## config.mk

```make
export PLATFORM = ihp-sg13g2
export DESIGN_NAME = bc1_decode_sched
export DESIGN_NICKNAME = d
export VERILOG_FILES = /design/src/rtl/bc1_decode_sched.sv
export SDC_FILE = /design/constraint.sdc
export NUM_CORES = 1
export LEC_CHECK = 0
export BUFFER_PORTS_ARGS = -buffer_cell sg13g2_buf_2
export CAP_MARGIN = 20
export CORE_AREA = 20 20 476 479
export CTS_CLUSTER_DIAMETER = 60
export CTS_CLUSTER_SIZE = 5
export DETAILED_ROUTE_END_ITERATION = 10
export DIE_AREA = 0 0 496 499
export PLACE_DENSITY = 0.59
export SLEW_MARGIN = 5
export SYNTH_ARGS = -nofsm -noshare
export SYNTH_HDL_FRONTEND = slang
export SYNTH_SLANG_ARGS = --single-unit
```

## constraint.sdc

```tcl
create_clock -name clk -period 1.7 [get_ports clk]
set_input_delay 0.255 -clock clk [delete_from_list [all_inputs] [get_ports clk]]
set_output_delay 0.255 -clock clk [all_outputs]
set_load 0.01 [all_outputs]
```

## src/rtl/bc1_decode_sched.sv

```systemverilog
// bc1_decode_sched
//   Shares one combinational BC1 block decoder among NUM_REQ texture-sampler
//   requesters. A round-robin arbiter feeds 64-bit BC1 blocks into a two-stage
//   pipeline: stage A (input register, which drives the shared decoder) and
//   stage B (the registered rsp_* outputs that capture the decoder result).
//
// Ports
//   clk, rst_n     clock; synchronous active-low reset
//   req_valid      per-requester request valid
//   req_ready      per-requester accept (one-hot or zero)
//   req_block      BC1 blocks, requester k at [64*k +: 64]
//   req_tag        opaque tags, requester k at [TAG_W*k +: TAG_W]
//   dec_block      block presented to the shared decoder (stage A register)
//   dec_pixels     decoder result, combinational from dec_block
//   rsp_valid      decoded texels valid
//   rsp_ready      consumer accepts response
//   rsp_pixels     16 x RGBA8888, pixel0 at [31:0]
//   rsp_id         originating requester
//   rsp_tag        originating tag
//   busy           either pipeline stage holds data
//   perf_accepts   accepted requests (saturating)
//   perf_stalls    cycles with a pending request but no accept (saturating)
//
// Configuration
//   BC1_SCHED_PERF_EN  when defined, builds the saturating performance counters;
//                      otherwise perf_accepts and perf_stalls are tied to zero.

module bc1_decode_sched #(
  parameter  int NUM_REQ = 4,
  parameter  int TAG_W   = 8,
  localparam int ID_W    = $clog2(NUM_REQ)
) (
  input  logic                     clk,
  input  logic                     rst_n,
  input  logic [NUM_REQ-1:0]       req_valid,
  output logic [NUM_REQ-1:0]       req_ready,
  input  logic [NUM_REQ*64-1:0]    req_block,
  input  logic [NUM_REQ*TAG_W-1:0] req_tag,
  output logic [63:0]              dec_block,
  input  logic [511:0]             dec_pixels,
  output logic                     rsp_valid,
  input  logic                     rsp_ready,
  output logic [511:0]             rsp_pixels,
  output logic [ID_W-1:0]          rsp_id,
  output logic [TAG_W-1:0]         rsp_tag,
  output logic                     busy,
  output logic [31:0]              perf_accepts,
  output logic [31:0]              perf_stalls
);

  logic              a_valid;
  logic [63:0]       a_block;
  logic [TAG_W-1:0]  a_tag;
  logic [ID_W-1:0]   a_id;
  logic [ID_W-1:0]   rr_ptr;

  logic              a_adv;
  logic              a_free;
  logic              grant_found;
  logic [ID_W-1:0]   grant_id;
  logic              accept;
  logic [63:0]       sel_block;
  logic [TAG_W-1:0]  sel_tag;

  // Adds an offset to a requester index and wraps modulo NUM_REQ. Both operands
  // are below NUM_REQ, so a single conditional subtract is enough even when
  // NUM_REQ is not a power of two.
  function automatic logic [ID_W-1:0] wrap_add(input logic [ID_W-1:0] base, input int offset);
    int sum;
    sum = int'(base) + offset;
    if (sum >= NUM_REQ) sum = sum - NUM_REQ;
    return ID_W'(sum);
  endfunction

  // Stage A drains into stage B whenever B is empty or being consumed, and can
  // take a new block in that same cycle.
  assign a_adv  = a_valid & (~rsp_valid | rsp_ready);
  assign a_free = ~a_valid | a_adv;

  // Round-robin search starting at rr_ptr; the first valid requester wins.
  always_comb begin
    grant_found = 1'b0;
    grant_id    = '0;
    for (int i = 0; i < NUM_REQ; i++) begin
      if (!grant_found && req_valid[wrap_add(rr_ptr, i)]) begin
        grant_found = 1'b1;
        grant_id    = wrap_add(rr_ptr, i);
      end
    end
  end

  // Ready is suppressed during reset so no requester sees a handshake that the
  // pipeline is about to discard.
  assign accept    = grant_found & a_free & rst_n;
  assign req_ready = accept ? (NUM_REQ'(1) << grant_id) : '0;
  assign sel_block = req_block[64*grant_id +: 64];
  assign sel_tag   = req_tag[TAG_W*grant_id +: TAG_W];

  assign dec_block = a_block;
  assign busy      = a_valid | rsp_valid;

  // Pipeline registers. Stage A loads on accept and empties when it advances
  // without a replacement; stage B loads on advance and clears once consumed.
  always_ff @(posedge clk) begin
    if (!rst_n) begin
      a_valid    <= 1'b0;
      a_block    <= '0;
      a_tag      <= '0;
      a_id       <= '0;
      rr_ptr     <= '0;
      rsp_valid  <= 1'b0;
      rsp_pixels <= '0;
      rsp_id     <= '0;
      rsp_tag    <= '0;
    end else begin
      if (accept) begin
        a_valid <= 1'b1;
        a_block <= sel_block;
        a_tag   <= sel_tag;
        a_id    <= grant_id;
        rr_ptr  <= wrap_add(grant_id, 1);
      end else if (a_adv) begin
        a_valid <= 1'b0;
      end

      if (a_adv) begin
        rsp_valid  <= 1'b1;
        rsp_pixels <= dec_pixels;
        rsp_id     <= a_id;
        rsp_tag    <= a_tag;
      end else if (rsp_valid && rsp_ready) begin
        rsp_valid <= 1'b0;
      end
    end
  end

`ifdef BC1_SCHED_PERF_EN
  logic [31:0] accepts_q;
  logic [31:0] stalls_q;

  // Saturating event counters; a stall is any cycle with a pending request
  // that is not accepted.
  always_ff @(posedge clk) begin
    if (!rst_n) begin
      accepts_q <= '0;
      stalls_q  <= '0;
    end else begin
      if (accept && (accepts_q != 32'hFFFF_FFFF)) accepts_q <= accepts_q + 32'd1;
      if ((|req_valid) && !accept && (stalls_q != 32'hFFFF_FFFF)) stalls_q <= stalls_q + 32'd1;
    end
  end

  assign perf_accepts = accepts_q;
  assign perf_stalls  = stalls_q;
`else
  assign perf_accepts = 32'd0;
  assign perf_stalls  = 32'd0;
`endif

endmodule

```

==> impl_summary.txt, run 1 <==
----------------------------------------------------
[Outcome]
  Status ... finished, violations left
  Violated checks ... fanout limit, setup timing

[Detailed routing]
  Metal4 WL post-DR ... 11090 um
  Total detailed-routing wirelength ... 241200 um
  Via density per instance ... 5.505
  Wire length on Metal3 ... 112900 um
  Count of nets left with antenna violations after detail routing ... 0
  Wl on Metal2 ... 116800 um
  First-pass iteration count of the detailed router ... 5
  DR top layer ... Metal5
  1st-iter DRT viols ... 2201
  Mean routed wirelength per cell ... 43.87 um
  Total via count in the routed design ... 30.27k
  Remaining routing DRC violations ... 0

[Global route]
  Leftover overflow at the end of global routing ... 0
  Via count of the first global-routing pass ... 31.32k
  Initial antenna violation count ... 11
  Largest net degree at the start of global routing ... 17
  Global router's overall resource usage ... 12.05%
  Global-route wire length before repair ... 315800 um

[Floorplan]
  Number of placement rows ... 120
  Die width ... 496 um
  Initial Utilization ... 25.57%
  Total die area ... 247500 sq um
  Die H ... 499 um
  Top-level I/O count ... 1463
  Area of the core ... 206600 sq um
  Tapcells ... 0

[STA]
  Total of endpoints with negative setup slack in the final report ... 20
  Hold Fails Final Rpt ... 0
  Unrepaired setup endpoints after global routing ... yes
  Least setup slack across all paths after layout ... -49.17 ps
  Slew at the pin with the worst max-slew slack ... 391.4 ps
  Final critical-path share of the clock period ... 102.9%
  Clock skew ... 19.59 ps
  Number of max-fanout violations in the final report ... 1
  Number of pins with negative max-slew slack in the final report ... 0
  Final-layout worst hold slack ... 117.0 ps
  Worst max-slew margin expressed relative to the limit ... 84.39%
  Clock period minus worst slack ... 1749 ps
  Top achievable clock speed ... 571.7 MHz

[Place]
  Worst setup slack before clock tree synthesis ... -116.3 ps
  Weighted congestion reported at the end of routability-driven placement ... 0.6602
  Port Buf Inserts ... 1398
  HPWL after DPL ... 197600 um

[Cells and area]
  NumNets Final ... 6269
  Proportion of layout cells with a drive suffix above 1 ... 32.48%
  Area delta synth->final ... 71.25%

[Pwr]
  Clock share of power ... 44.3%
  Leakage power total ... 8.168 uW
  Share of total power in sequential cells ... 41.7%
  Sw Share ... 20.06%
  Worst-case vdd ir drop ... 8.658 mV
  Internal power consumption ... 40510 uW
  Pwr/cell area ... 560.2 nW/um^2
  Power spent charging and discharging nets ... 10170 uW
  Comb pwr share ... 14.0%

[Critical path]
  Path depth of the worst reg2reg path ... 10
  Total buffers and inverters traversed by the critical path ... 5
  Family with the most delay on the worst path ... buffers and inverters
  CP cell instances ... nand2_1 > a221oi_1 > buf_2 > or3_1 > buf_8 > buf_1 > buf_4 > buf_1 > a21o_1 > o21ai_1
  Worst flop-to-flop path endpoint ... dec_block[36]$_SDFFE_PN0P_
  Register-to-register path setup slack ... -50 ps
  Sort of element at the end of the critical path ... flop
  Start-to-end type of the worst setup path ... reg2reg
  Worst setup SP type ... flop
  Critical-path maximum fanout ... 7
  Critical path's most frequent cell ... buf_1
  Max incr delay on CP ... 320 ps
  Data required time at the worst endpoint ... 1970 ps
  CP max stage cell ... buf_1
  CP Data Arrival Time ... 2020 ps
  Start of the worst register-to-register path ... rr_ptr[1]$_SDFFE_PN0P_

[Clock network]
  TritonCTS clock tree ... done
  Number of sinks on the clock net ... 600
  Insertion delay of the later-clocked pin in the worst-skew pair ... 420 ps
  Depth of the CTS H-tree ... 5
  Clk pin slew, worst setup/hold paths ... 20 ps
  Number of clock buffers inserted by TritonCTS ... 181
  Cell chosen for the clock root ... buf_16
  Bufs on Longest Clock Path ... 4

[Run]
  Max Cap Violations ... 0

[Synthesis]
  Count of warnings emitted by yosys ... 1
  Seq cells post-synth ... 600
  Synthesized instance count ... 2487
  Share of the yosys chip area belonging to registers ... 55.64%
  Average footprint of a synthesized cell ... 21.24 sq um
  Synth unique cells ... 31
  Area of the mapped netlist ... 52830 sq um

[Hold path]
  End of the worst hold path ... dec_block[57]$_SDFFE_PN0P_
  Hold Crit Class ... in2reg
  Startpoint of the most critical hold path ... req_block[121]
  Hold Path Depth ... 3

----------------------------------------------------
## cell families after synthesis
| kind of cell | after synthesis | share of synthesized area (%) |
|---|---|---|
| flops | 600 | 55.64 |
| xor+xnor | 1 | 0.02748 |
| buf+inv | 292 | 5.939 |
| mux | 524 | 18.00 |
| simple gates | 699 | 12.54 |
| compound gates | 369 | 7.826 |
| other cells | 2 | 0.02748 |
## stage by stage
step | utilization (%) | setup TNS [ps] | std cells | total power [uW] | instance area, sq um
2_1_floorplan | - | 0 | 3149 | 24140 | 57630
3_3_place_gp | 34.47 | -246.1 | 4644 | 27070 | 71230
3_5_place_dp | 34.49 | -1847 | 4649 | 27110 | 71260
4_1_cts | 43.25 | -4383 | 5440 | 50430 | 89370
5_1_grt | 43.78 | -9034 | 5498 | 51970 | 90470
6_report | 43.78 | -531.7 | 5498 | 50680 | 90470
## cells in the mapped netlist
| library cell | instances | area [sq um] |
|---|---|---|
| nand2b_1 | 3 | 27.22 |
| buf_1 | 136 | 987.0 |
| buf_8 | 10 | 235.9 |
| a21o_1 | 72 | 914.5 |
| a221oi_1 | 73 | 1060 |
| dfrbpq_1 | 600 | 29390 |
| buf_16 | 8 | 362.9 |
| a22oi_1 | 72 | 781.1 |
| inv_1 | 3 | 16.33 |
| and3_1 | 73 | 927.2 |
| nand2_1 | 1 | 7.258 |
| nor2b_2 | 2 | 25.40 |
| mux2_1 | 524 | 9507 |
| nor2b_1 | 4 | 36.29 |
| buf_2 | 78 | 707.6 |
| or2_1 | 2 | 18.14 |
| nand3_1 | 73 | 662.3 |
| xnor2_1 | 1 | 14.52 |
| o21ai_1 | 149 | 1352 |
| nor4_1 | 1 | 10.89 |
| nand2_2 | 1 | 10.89 |
| and2_1 | 526 | 4772 |
| or4_1 | 2 | 29.03 |
| tielo | 1 | 7.258 |
| tiehi | 1 | 7.258 |
| a21oi_1 | 3 | 27.22 |
| nand3b_1 | 1 | 12.70 |
| or3_1 | 2 | 25.40 |
| buf_4 | 57 | 827.4 |
| nor2_1 | 7 | 50.80 |
| nor3_1 | 1 | 9.072 |
## power by group through the flow
| stage | logic [uW] | registers [uW] | clock network (uW) |
|---|---|---|---|
| floorplan | 2950 | 21200 | 0 |
| global placement | 5870 | 21200 | 0 |
| detailed placement | 5890 | 21200 | 0 |
| CTS | 6850 | 21100 | 22500 |
| global route | 7570 | 21200 | 23200 |
| finish | 7100 | 21100 | 22500 |
## tightest hold or removal path, cell delays in order
cell and delay, ps:
buf_2 60, a221oi_1 70, o21ai_1 80
## how the worst max path moves through the flow
stage	from	end	slack (ps)	cells past startpoint
final	rr_ptr[1]$_SDFFE_PN0P_	dec_block[36]$_SDFFE_PN0P_	-50	10
after global routing	rsp_valid$_SDFFE_PN0P_	req_ready[2]	-310	7
after CTS	rsp_valid$_SDFFE_PN0P_	req_ready[2]	-260	7
after detailed placement	rsp_ready	dec_block[11]$_SDFFE_PN0P_	-120	11
after global placement	req_valid[0]	dec_block[63]$_SDFFE_PN0P_	-50	9
after floorplan	req_valid[3]	dec_block[62]$_SDFFE_PN0P_	390	11
## placed cells by master (no fill, tap or decap), types with 2 or more instances in the layout
master         count
inv_2              8
buf_16           189
buf_4             23
dfrbpq_1         598
dlygate4sd3_1    619
tiehi            600
buf_2           1484
or2_1              2
dfrbpq_2           2
nor2_1             3
nor2_2             4
a221oi_1          73
a21oi_1            3
nand3_1           73
nor2b_2            2
o21ai_1          149
a21o_1            72
inv_1             19
nor2b_1            4
buf_1            228
or4_1              2
tielo             64
and2_1           526
and3_1            73
a22oi_1           72
buf_8             69
antennanp          2
mux2_1           524
nand2b_1           3
## repair_timing
action                                 in CTS  in global routing
setup endpoints to repair                  36                205
gates resized for setup                    18                 36
hold buffers                              566                 53
setup buffers                               8                  3
pin swaps                                   4                  6
endpoints found under the hold margin     509                 51
## area by class of cell
class / count / area, sq um
tie cells: 664 / 4819
inverters: 3 / 16.33
clock inverters: 24 / 145.2
repair buffers: 2419 / 27180
fillers: 11870 / 116200
flip-flops and latches: 600 / 29400
multi-input cells: 1593 / 20320
diodes: 2 / 10.89
clock buffers: 193 / 8580
## layer usage
layer / track usage, % / vias to the layer above
Metal5: 0.03425 / -
Metal3: 20.50 / 1113
Metal1: - / 14500
Metal2: 27.49 / 14620
Metal4: 0.7864 / 36
## state kept, by name (all words and copies together), names as in the netlist
name	count
rsp_tag	8
rr_ptr	2
rsp_id	2
rsp_pixels	512
a_tag	8
a_valid	1
a_id	2
dec_block	64
rsp_valid	1
Power figures use the tool's default switching activity.
==> run 2, diff against run 1 <==
- REMOVE_ABC_BUFFERS: default -> 1
==> run 2 against run 1 <==
Against the previous run:
- the flow finishes with violations (fanout limit)
- worst hold slack worse by 5.9 ps
- sequential share of layout area is 4.0 points higher
- core utilization shrank 4.8 points
- via count fell by 11%
- register-to-register slack better by 100 ps
- fmax grew 6.1%
- sequential power about the same
- power shrank 2.9%
- flip-flop and latch count is the same
==> impl_summary.txt, run 2 (same netlist as run 1, synthesis figures left out) <==
----------------------------------------------------
[Outcome]
  Status ... finished, violations left (unchanged)
  Violated checks ... fanout limit (was fanout limit, setup timing)

[Critical path]
  Critical-path maximum fanout ... 8 (was 7)
  Worst flop-to-flop path endpoint ... dec_block[37]$_SDFFE_PN0P_ (was dec_block[36]$_SDFFE_PN0P_)
  CP Data Arrival Time ... 1920 ps (was 2020 ps)
  Sort of element at the end of the critical path ... flop (unchanged)
  Start-to-end type of the worst setup path ... reg2reg (unchanged)
  Data required time at the worst endpoint ... 1970 ps (about the same)
  Start of the worst register-to-register path ... rr_ptr[1]$_SDFFE_PN0P_ (unchanged)
  Worst setup startpoint ... rr_ptr[1]$_SDFFE_PN0P_ (unchanged)
  Register-to-register path setup slack ... 50 ps (was -50 ps)
  Worst setup SP type ... flop (unchanged)
  Path depth of the worst reg2reg path ... 11 (was 10)

[STA]
  Number of pins with negative max-slew slack in the final report ... 0 (unchanged)
  Slew at the pin with the worst max-slew slack ... 266.3 ps (was 391.4 ps)
  Unrepaired setup endpoints after global routing ... yes (unchanged)
  Hold Fails Final Rpt ... 0 (unchanged)
  Top achievable clock speed ... 606.7 MHz (was 571.7 MHz)
  Final critical-path share of the clock period ... 96.96% (was 102.9%)
  Post-Route Setup TNS ... 0 ps (was -531.7 ps)
  Number of max-fanout violations in the final report ... 1 (unchanged)
  Clock skew ... 20.17 ps (was 19.59 ps)
  Worst max-slew margin expressed relative to the limit ... 89.38% (was 84.39%)
  Clock period minus worst slack ... 1648 ps (was 1749 ps)
  Total of endpoints with negative setup slack in the final report ... 0 (was 20)
  Final-layout worst hold slack ... 111.1 ps (was 117.0 ps)

[Hold path]
  Startpoint of the most critical hold path ... req_block[73] (was req_block[121])
  End of the worst hold path ... dec_block[9]$_SDFFE_PN0P_ (was dec_block[57]$_SDFFE_PN0P_)
  Hold Crit Class ... in2reg (unchanged)
  Hold Path Depth ... 3 (unchanged)

[Clock network]
  Clk pin slew, worst setup/hold paths ... 20 ps (about the same)
  Bufs on Longest Clock Path ... 4 (unchanged)
  Insertion delay of the later-clocked pin in the worst-skew pair ... 410 ps (was 420 ps)
  Cell chosen for the clock root ... buf_16 (unchanged)
  TritonCTS clock tree ... done (unchanged)
  Number of clock buffers inserted by TritonCTS ... 180 (was 181)
  Depth of the CTS H-tree ... 5 (unchanged)
  Number of sinks on the clock net ... 600 (unchanged)

[Cells and area]
  Register bank with the most flops ... rsp_pixels (unchanged)
  Most common cell after layout, fill and taps aside ... buf_2 (unchanged)
  NumNets Final ... 5698 (was 6269)
  Flip-flop count of the largest register after layout ... 512 (unchanged)
  Utilization of the core after routing ... 38.98% (was 43.78%)
  Final cell count without fillers ... 4924 (was 5498)
  Commonest non-fill, non-tap cells in the layout ... 1471 x buf_2, 600 x tiehi, 596 x dfrbpq_1 (was 1484 x buf_2, 619 x dlygate4sd3_1, 600 x tiehi)
  Proportion of layout cells with a drive suffix above 1 ... 35.81% (was 32.48%)
  Area delta synth->final ... 52.45% (was 71.25%)

[Detailed routing]
  Via density per instance ... 5.494 (was 5.505)
  Total via count in the routed design ... 27.05k (was 30.27k)
  Metal4 WL post-DR ... 8653 um (was 11090 um)
  Remaining routing DRC violations ... 0 (unchanged)
  Total detailed-routing wirelength ... 222800 um (was 241200 um)
  First-pass iteration count of the detailed router ... 5 (unchanged)
  Mean routed wirelength per cell ... 45.25 um (was 43.87 um)
  Count of nets left with antenna violations after detail routing ... 0 (unchanged)
  DR top layer ... Metal5 (unchanged)
  Wire length on Metal3 ... 100400 um (was 112900 um)
  1st-iter DRT viols ... 1751 (was 2201)
  Wl on Metal2 ... 113400 um (was 116800 um)

[Global route]
  Initial antenna violation count ... 10 (was 11)
  Global router's overall resource usage ... 11.10% (was 12.05%)
  Global-route wire length before repair ... 287300 um (was 315800 um)
  Largest net degree at the start of global routing ... 17 (unchanged)
  Leftover overflow at the end of global routing ... 0 (unchanged)
  Via count of the first global-routing pass ... 28.18k (was 31.32k)

[Pwr]
  Internal power consumption ... 39490 uW (was 40510 uW)
  Sw Share ... 19.71% (was 20.06%)
  Pwr/cell area ... 610.8 nW/um^2 (was 560.2 nW/um^2)
  Leakage power total ... 8.489 uW (was 8.168 uW)
  Clock share of power ... 44.8% (was 44.3%)
  Power spent charging and discharging nets ... 9693 uW (was 10170 uW)
  Worst-case vdd ir drop ... 21.21 mV (was 8.658 mV)
  Comb pwr share ... 12.3% (was 14.0%)
  Share of total power in sequential cells ... 42.8% (was 41.7%)

[Floorplan]
  Total die area ... 247500 sq um (unchanged)
  Tapcells ... 0 (unchanged)
  Area of the core ... 206600 sq um (unchanged)
  Top-level I/O count ... 1463 (unchanged)
  Initial Utilization ... 25.57% (unchanged)
  Number of placement rows ... 120 (unchanged)
  Die width ... 496 um (unchanged)
  Die H ... 499 um (unchanged)

[Place]
  Placed cells ... 4661 (was 4649)
  HPWL after DPL ... 194600 um (was 197600 um)
  Port Buf Inserts ... 1398 (unchanged)
  Weighted congestion reported at the end of routability-driven placement ... 0.7032 (was 0.6602)

[Run]
  Max Cap Violations ... 0 (unchanged)

----------------------------------------------------
## run 2: cell count changes in the layout (fill, tap and decap cells not counted), sizes merged
cell	before	now
dlygate4sd3	619	29
antennanp	2	1
buf	1993	2009
inv	27	28
## run 2: worst max-delay path by stage
stage | to | slack [ps] | cells past startpoint
final | dec_block[37]$_SDFFE_PN0P_ | 50 | 11
after CTS | req_ready[2] | 7 | 6
after floorplan | rsp_id[0]$_SDFFE_PN0P_ | -10810 | 4
after global routing | req_ready[1] | -40 | 6
after detailed placement | dec_block[47]$_SDFFE_PN0P_ | -80 | 12
after global placement | dec_block[12]$_SDFFE_PN0P_ | 4 | 8
## run 2: repair_timing
item / CTS / global route
setup endpoints to repair: 4 / 13
pin swaps: 5 / 9
resized for setup: 11 / 12
setup buffers: 2 / 18
hold buffers: 29 / 0
hold endpoints to repair: 29 / 0
## run 2: power groups by stage
| stage | Sequential (uW) | Clock, uW | Combinational, uW |
|---|---|---|---|
| after floorplan | 21200 | 0 | 5400 |
| after global placement | 21200 | 0 | 5870 |
| after detailed placement | 21200 | 0 | 5880 |
| after CTS | 21100 | 22200 | 5980 |
| after global routing | 21100 | 22900 | 6500 |
| final | 21100 | 22100 | 6070 |
## run 2: critical path, stage by stage, from the launching register on
cell,delay [ps]
dfrbpq_2,220
o21ai_1,100
or3_2,240
buf_1,130
buf_8,120
buf_8,90
buf_2,120
buf_2,90
buf_2,110
and3_1,100
a221oi_1,110
o21ai_1,100
## run 2: per-layer routing
metal	vias up	track usage, %
Metal5	-	0.02877
Metal4	30	0.6887
Metal3	787	18.09
Metal2	12860	26.31
Metal1	13370	-
## run 2: final cells by class
cell class / instances / area, sq um
Tie cell: 664 / 4819
Clock buffer: 189 / 8442
Sequential cell: 600 / 29400
Multi-Input combinational cell: 1593 / 20320
Timing Repair Buffer: 1849 / 17370
Inverter: 3 / 18.14
Fill cell: 12920 / 126100
Antenna cell: 1 / 5.443
Clock inverter: 25 / 157.9
## run 2: metrics by stage
step	setup slack [ps]	area, sq um	total power (uW)
after global placement	4.020	71190	27030
final	51.76	80540	49190
after global routing	-38.66	80540	50560
after floorplan	-10810	54510	26570
after detailed placement	-81.14	71220	27060
after CTS	7.073	80360	49260
==> run 3, diff against run 2 <==
- CORE_AREA: 20 20 476 479 -> 18 18 488 491
- DIE_AREA: 0 0 496 499 -> 0 0 506 509
- PLACE_DENSITY: 0.59 -> 0.57
==> run 3 against run 2 <==
Against the previous run:
- the flow still finishes with violations (fanout limit)
- critical path type is now reg2out
- count of clock-buffer cells in the layout grew 10
- wire length grew 0.55%
- fmax grew 4.3%
- via count grew 0.45%
- sequential power is essentially flat
- design area grew 1.0%
- sequential share of layout area shrank 0.38 points
==> impl_summary.txt, run 3 (same netlist as run 1, synthesis figures left out) <==
----------------------------------------------------
[Outcome]
  Status ... finished, violations left (unchanged)
  Violated checks ... fanout limit (unchanged)

[Hold path]
  Hold Path Depth ... 3 (unchanged)
  Startpoint of the most critical hold path ... req_block[95] (was req_block[73])
  Hold Crit Class ... in2reg (unchanged)

[Clock network]
  Cell chosen for the clock root ... buf_16 (unchanged)
  TritonCTS clock tree ... done (unchanged)
  Depth of the CTS H-tree ... 5 (unchanged)
  Number of clock buffers inserted by TritonCTS ... 182 (was 180)
  Bufs on Longest Clock Path ... 4 (unchanged)
  Clk pin slew, worst setup/hold paths ... 20 ps (about the same)
  Insertion delay of the later-clocked pin in the worst-skew pair ... 410 ps (about the same)
  Number of sinks on the clock net ... 600 (unchanged)

[Critical path]
  CP cell instances ... o21ai_1 > or3_1 > nand2_2 > buf_2 > nor2_1 > buf_2 (was o21ai_1 > or3_2 > buf_1 > buf_8 > buf_8 > buf_2 > buf_2 > buf_2 > and3_1 > a221oi_1 > o21ai_1)
  Family with the most delay on the worst path ... simple AND/OR/NAND/NOR gates (was buffers and inverters)
  Total buffers and inverters traversed by the critical path ... 2 (was 6)
  CP max stage cell ... dfrbpq_2 (was or3_2)
  Logic depth of the worst setup path including buffers ... 6 (was 11)
  Critical path's most frequent cell ... buf_2 (unchanged)
  Data required time at the worst endpoint ... 1440 ps (was 1970 ps)
  Worst setup SP type ... flop (unchanged)
  Critical-path maximum fanout ... 8 (unchanged)
  Max incr delay on CP ... 200 ps (was 240 ps)
  Path depth of the worst reg2reg path ... 9 (was 11)
  Start-to-end type of the worst setup path ... reg2out (was reg2reg)
  CP Data Arrival Time ... 1330 ps (was 1920 ps)
  Worst setup startpoint ... rr_ptr[1]$_SDFFE_PN0P_ (unchanged)
  Sort of element at the end of the critical path ... primary output (was flop)
  Start of the worst register-to-register path ... rsp_valid$_SDFFE_PN0P_ (was rr_ptr[1]$_SDFFE_PN0P_)

[STA]
  Final critical-path share of the clock period ... 92.95% (was 96.96%)
  Number of pins with negative max-slew slack in the final report ... 0 (unchanged)
  Slew at the pin with the worst max-slew slack ... 274.5 ps (was 266.3 ps)
  Number of max-fanout violations in the final report ... 1 (unchanged)
  Top achievable clock speed ... 632.8 MHz (was 606.7 MHz)
  Worst max-slew margin expressed relative to the limit ... 89.05% (was 89.38%)
  Clock period minus worst slack ... 1580 ps (was 1648 ps)
  Least setup slack across all paths after layout ... 119.8 ps (was 51.76 ps)
  Clock skew ... 16.16 ps (was 20.17 ps)
  Total of endpoints with negative setup slack in the final report ... 0 (unchanged)
  Unrepaired setup endpoints after global routing ... yes (unchanged)
  Hold Fails Final Rpt ... 0 (unchanged)

[Place]
  Weighted congestion reported at the end of routability-driven placement ... 0.7117 (was 0.7032)
  HPWL after DPL ... 193900 um (was 194600 um)
  Worst setup slack before clock tree synthesis ... 62.45 ps (was -81.14 ps)
  Port Buf Inserts ... 1398 (unchanged)
  Placed instance area ... 71090 sq um (was 71220 sq um)

[Cells and area]
  Filler Cells Inserted ... 13.78k (was 12.92k)
  Register bank with the most flops ... rsp_pixels (unchanged)
  Flip-flop count of the largest register after layout ... 512 (unchanged)
  NumNets Final ... 5732 (was 5698)
  Area delta synth->final ... 54.03% (was 52.45%)
  Proportion of layout cells with a drive suffix above 1 ... 35.23% (was 35.81%)
  Commonest non-fill, non-tap cells in the layout ... 1466 x buf_2, 600 x tiehi, 598 x dfrbpq_1 (was 1471 x buf_2, 600 x tiehi, 596 x dfrbpq_1)
  Area of all placed cells without fillers ... 81370 sq um (was 80540 sq um)
  Most common cell after layout, fill and taps aside ... buf_2 (unchanged)

[Floorplan]
  Number of placement rows ... 124 (was 120)
  Die width ... 506 um (was 496 um)
  Die H ... 509 um (was 499 um)
  Area of the core ... 220000 sq um (was 206600 sq um)
  Top-level I/O count ... 1463 (unchanged)
  Tapcells ... 0 (unchanged)
  Initial Utilization ... 24.01% (was 25.57%)
  Total die area ... 257600 sq um (was 247500 sq um)

[Global route]
  Global-route wire length before repair ... 290300 um (was 287300 um)
  Global router's overall resource usage ... 10.78% (was 11.10%)
  Initial antenna violation count ... 3 (was 10)
  Leftover overflow at the end of global routing ... 0 (unchanged)
  Via count of the first global-routing pass ... 28.30k (was 28.18k)
  Largest net degree at the start of global routing ... 17 (unchanged)

[Detailed routing]
  Via density per instance ... 5.476 (was 5.494)
  Remaining routing DRC violations ... 0 (unchanged)
  Total detailed-routing wirelength ... 224100 um (was 222800 um)
  1st-iter DRT viols ... 1772 (was 1751)
  Total via count in the routed design ... 27.17k (was 27.05k)
  Count of nets left with antenna violations after detail routing ... 0 (unchanged)
  Mean routed wirelength per cell ... 45.15 um (was 45.25 um)
  First-pass iteration count of the detailed router ... 5 (unchanged)

[Run]
  Max Cap Violations ... 0 (unchanged)

[Pwr]
  Worst-case vdd ir drop ... 10.71 mV (was 21.21 mV)
  Pwr/cell area ... 614.8 nW/um^2 (was 610.8 nW/um^2)
  Leakage power total ... 9.325 uW (was 8.489 uW)

----------------------------------------------------
==> run 3: changes by cell type in the layout (fill, tap and decap cells not counted), sizes merged <==
cell / change
buf: -3
dlygate4sd3: +45
inv: -4
==> run 3: report_power, final <==
group,total (uW),switching (uW),internal (uW)
Combinational,6160,3070,3090
Clock,22800,6250,16500
Sequential,21100,562,20500
Total,50000,9880,40100
==> run 3: timing repair <==
action	CTS	global route
setup endpoints to repair	4	4
pin swaps	4	7
setup buffers	5	9
hold buffers	74	0
gates resized for setup	7	8
endpoints found under the hold margin	74	0
==> run 3: path summary, 6_finish.rpt <==
check	endpoint	slack, ps
worst max-delay path	req_ready[0]	120
worst max register to register	rsp_pixels[311]$_SDFFE_PN0P_	180
worst min-delay path	dec_block[31]$_SDFFE_PN0P_	100
worst min register to register	rsp_valid$_SDFFE_PN0P_	340
==> run 3: stage by stage <==
step	std cells	power, uW	util (%)	hold WS (ps)	setup TNS (ps)
floorplan	2860	26570	-	317.5	-5823830
CTS	4952	50060	36.92	0.02437	0
global placement	4651	27090	32.30	335.0	0
finish	4962	50030	36.98	101.1	0
detailed placement	4653	27110	32.31	343.9	0
global route	4962	51380	36.98	2.330	-186.6
==> run 3: metal layers <==
metal   vias up  track usage (%)  wire (um)
Metal1    13440                -          -
Metal2    12920            26.01     115300
Metal3      788            17.56     100700
Metal4       26           0.4141       7790
Metal5        -                0        262
==> run 3: cell type report <==
| type | instances | area [sq um] | area share, % |
|---|---|---|---|
| Clock inverter | 21 | 128.8 | 0.1583 |
| Tie cell | 664 | 4819 | 5.922 |
| Timing Repair Buffer | 1881 | 17930 | 22.03 |
| Multi-Input combinational cell | 1593 | 20310 | 24.96 |
| Antenna cell | 1 | 5.443 | 0.006689 |
| Inverter | 3 | 16.33 | 0.02007 |
| Sequential cell | 600 | 29400 | 36.13 |
| Clock buffer | 199 | 8765 | 10.77 |
==> run 3: tightest hold or removal path, stage by stage <==
cell	delay (ps)
buf_2	50
a221oi_1	60
o21ai_1	80
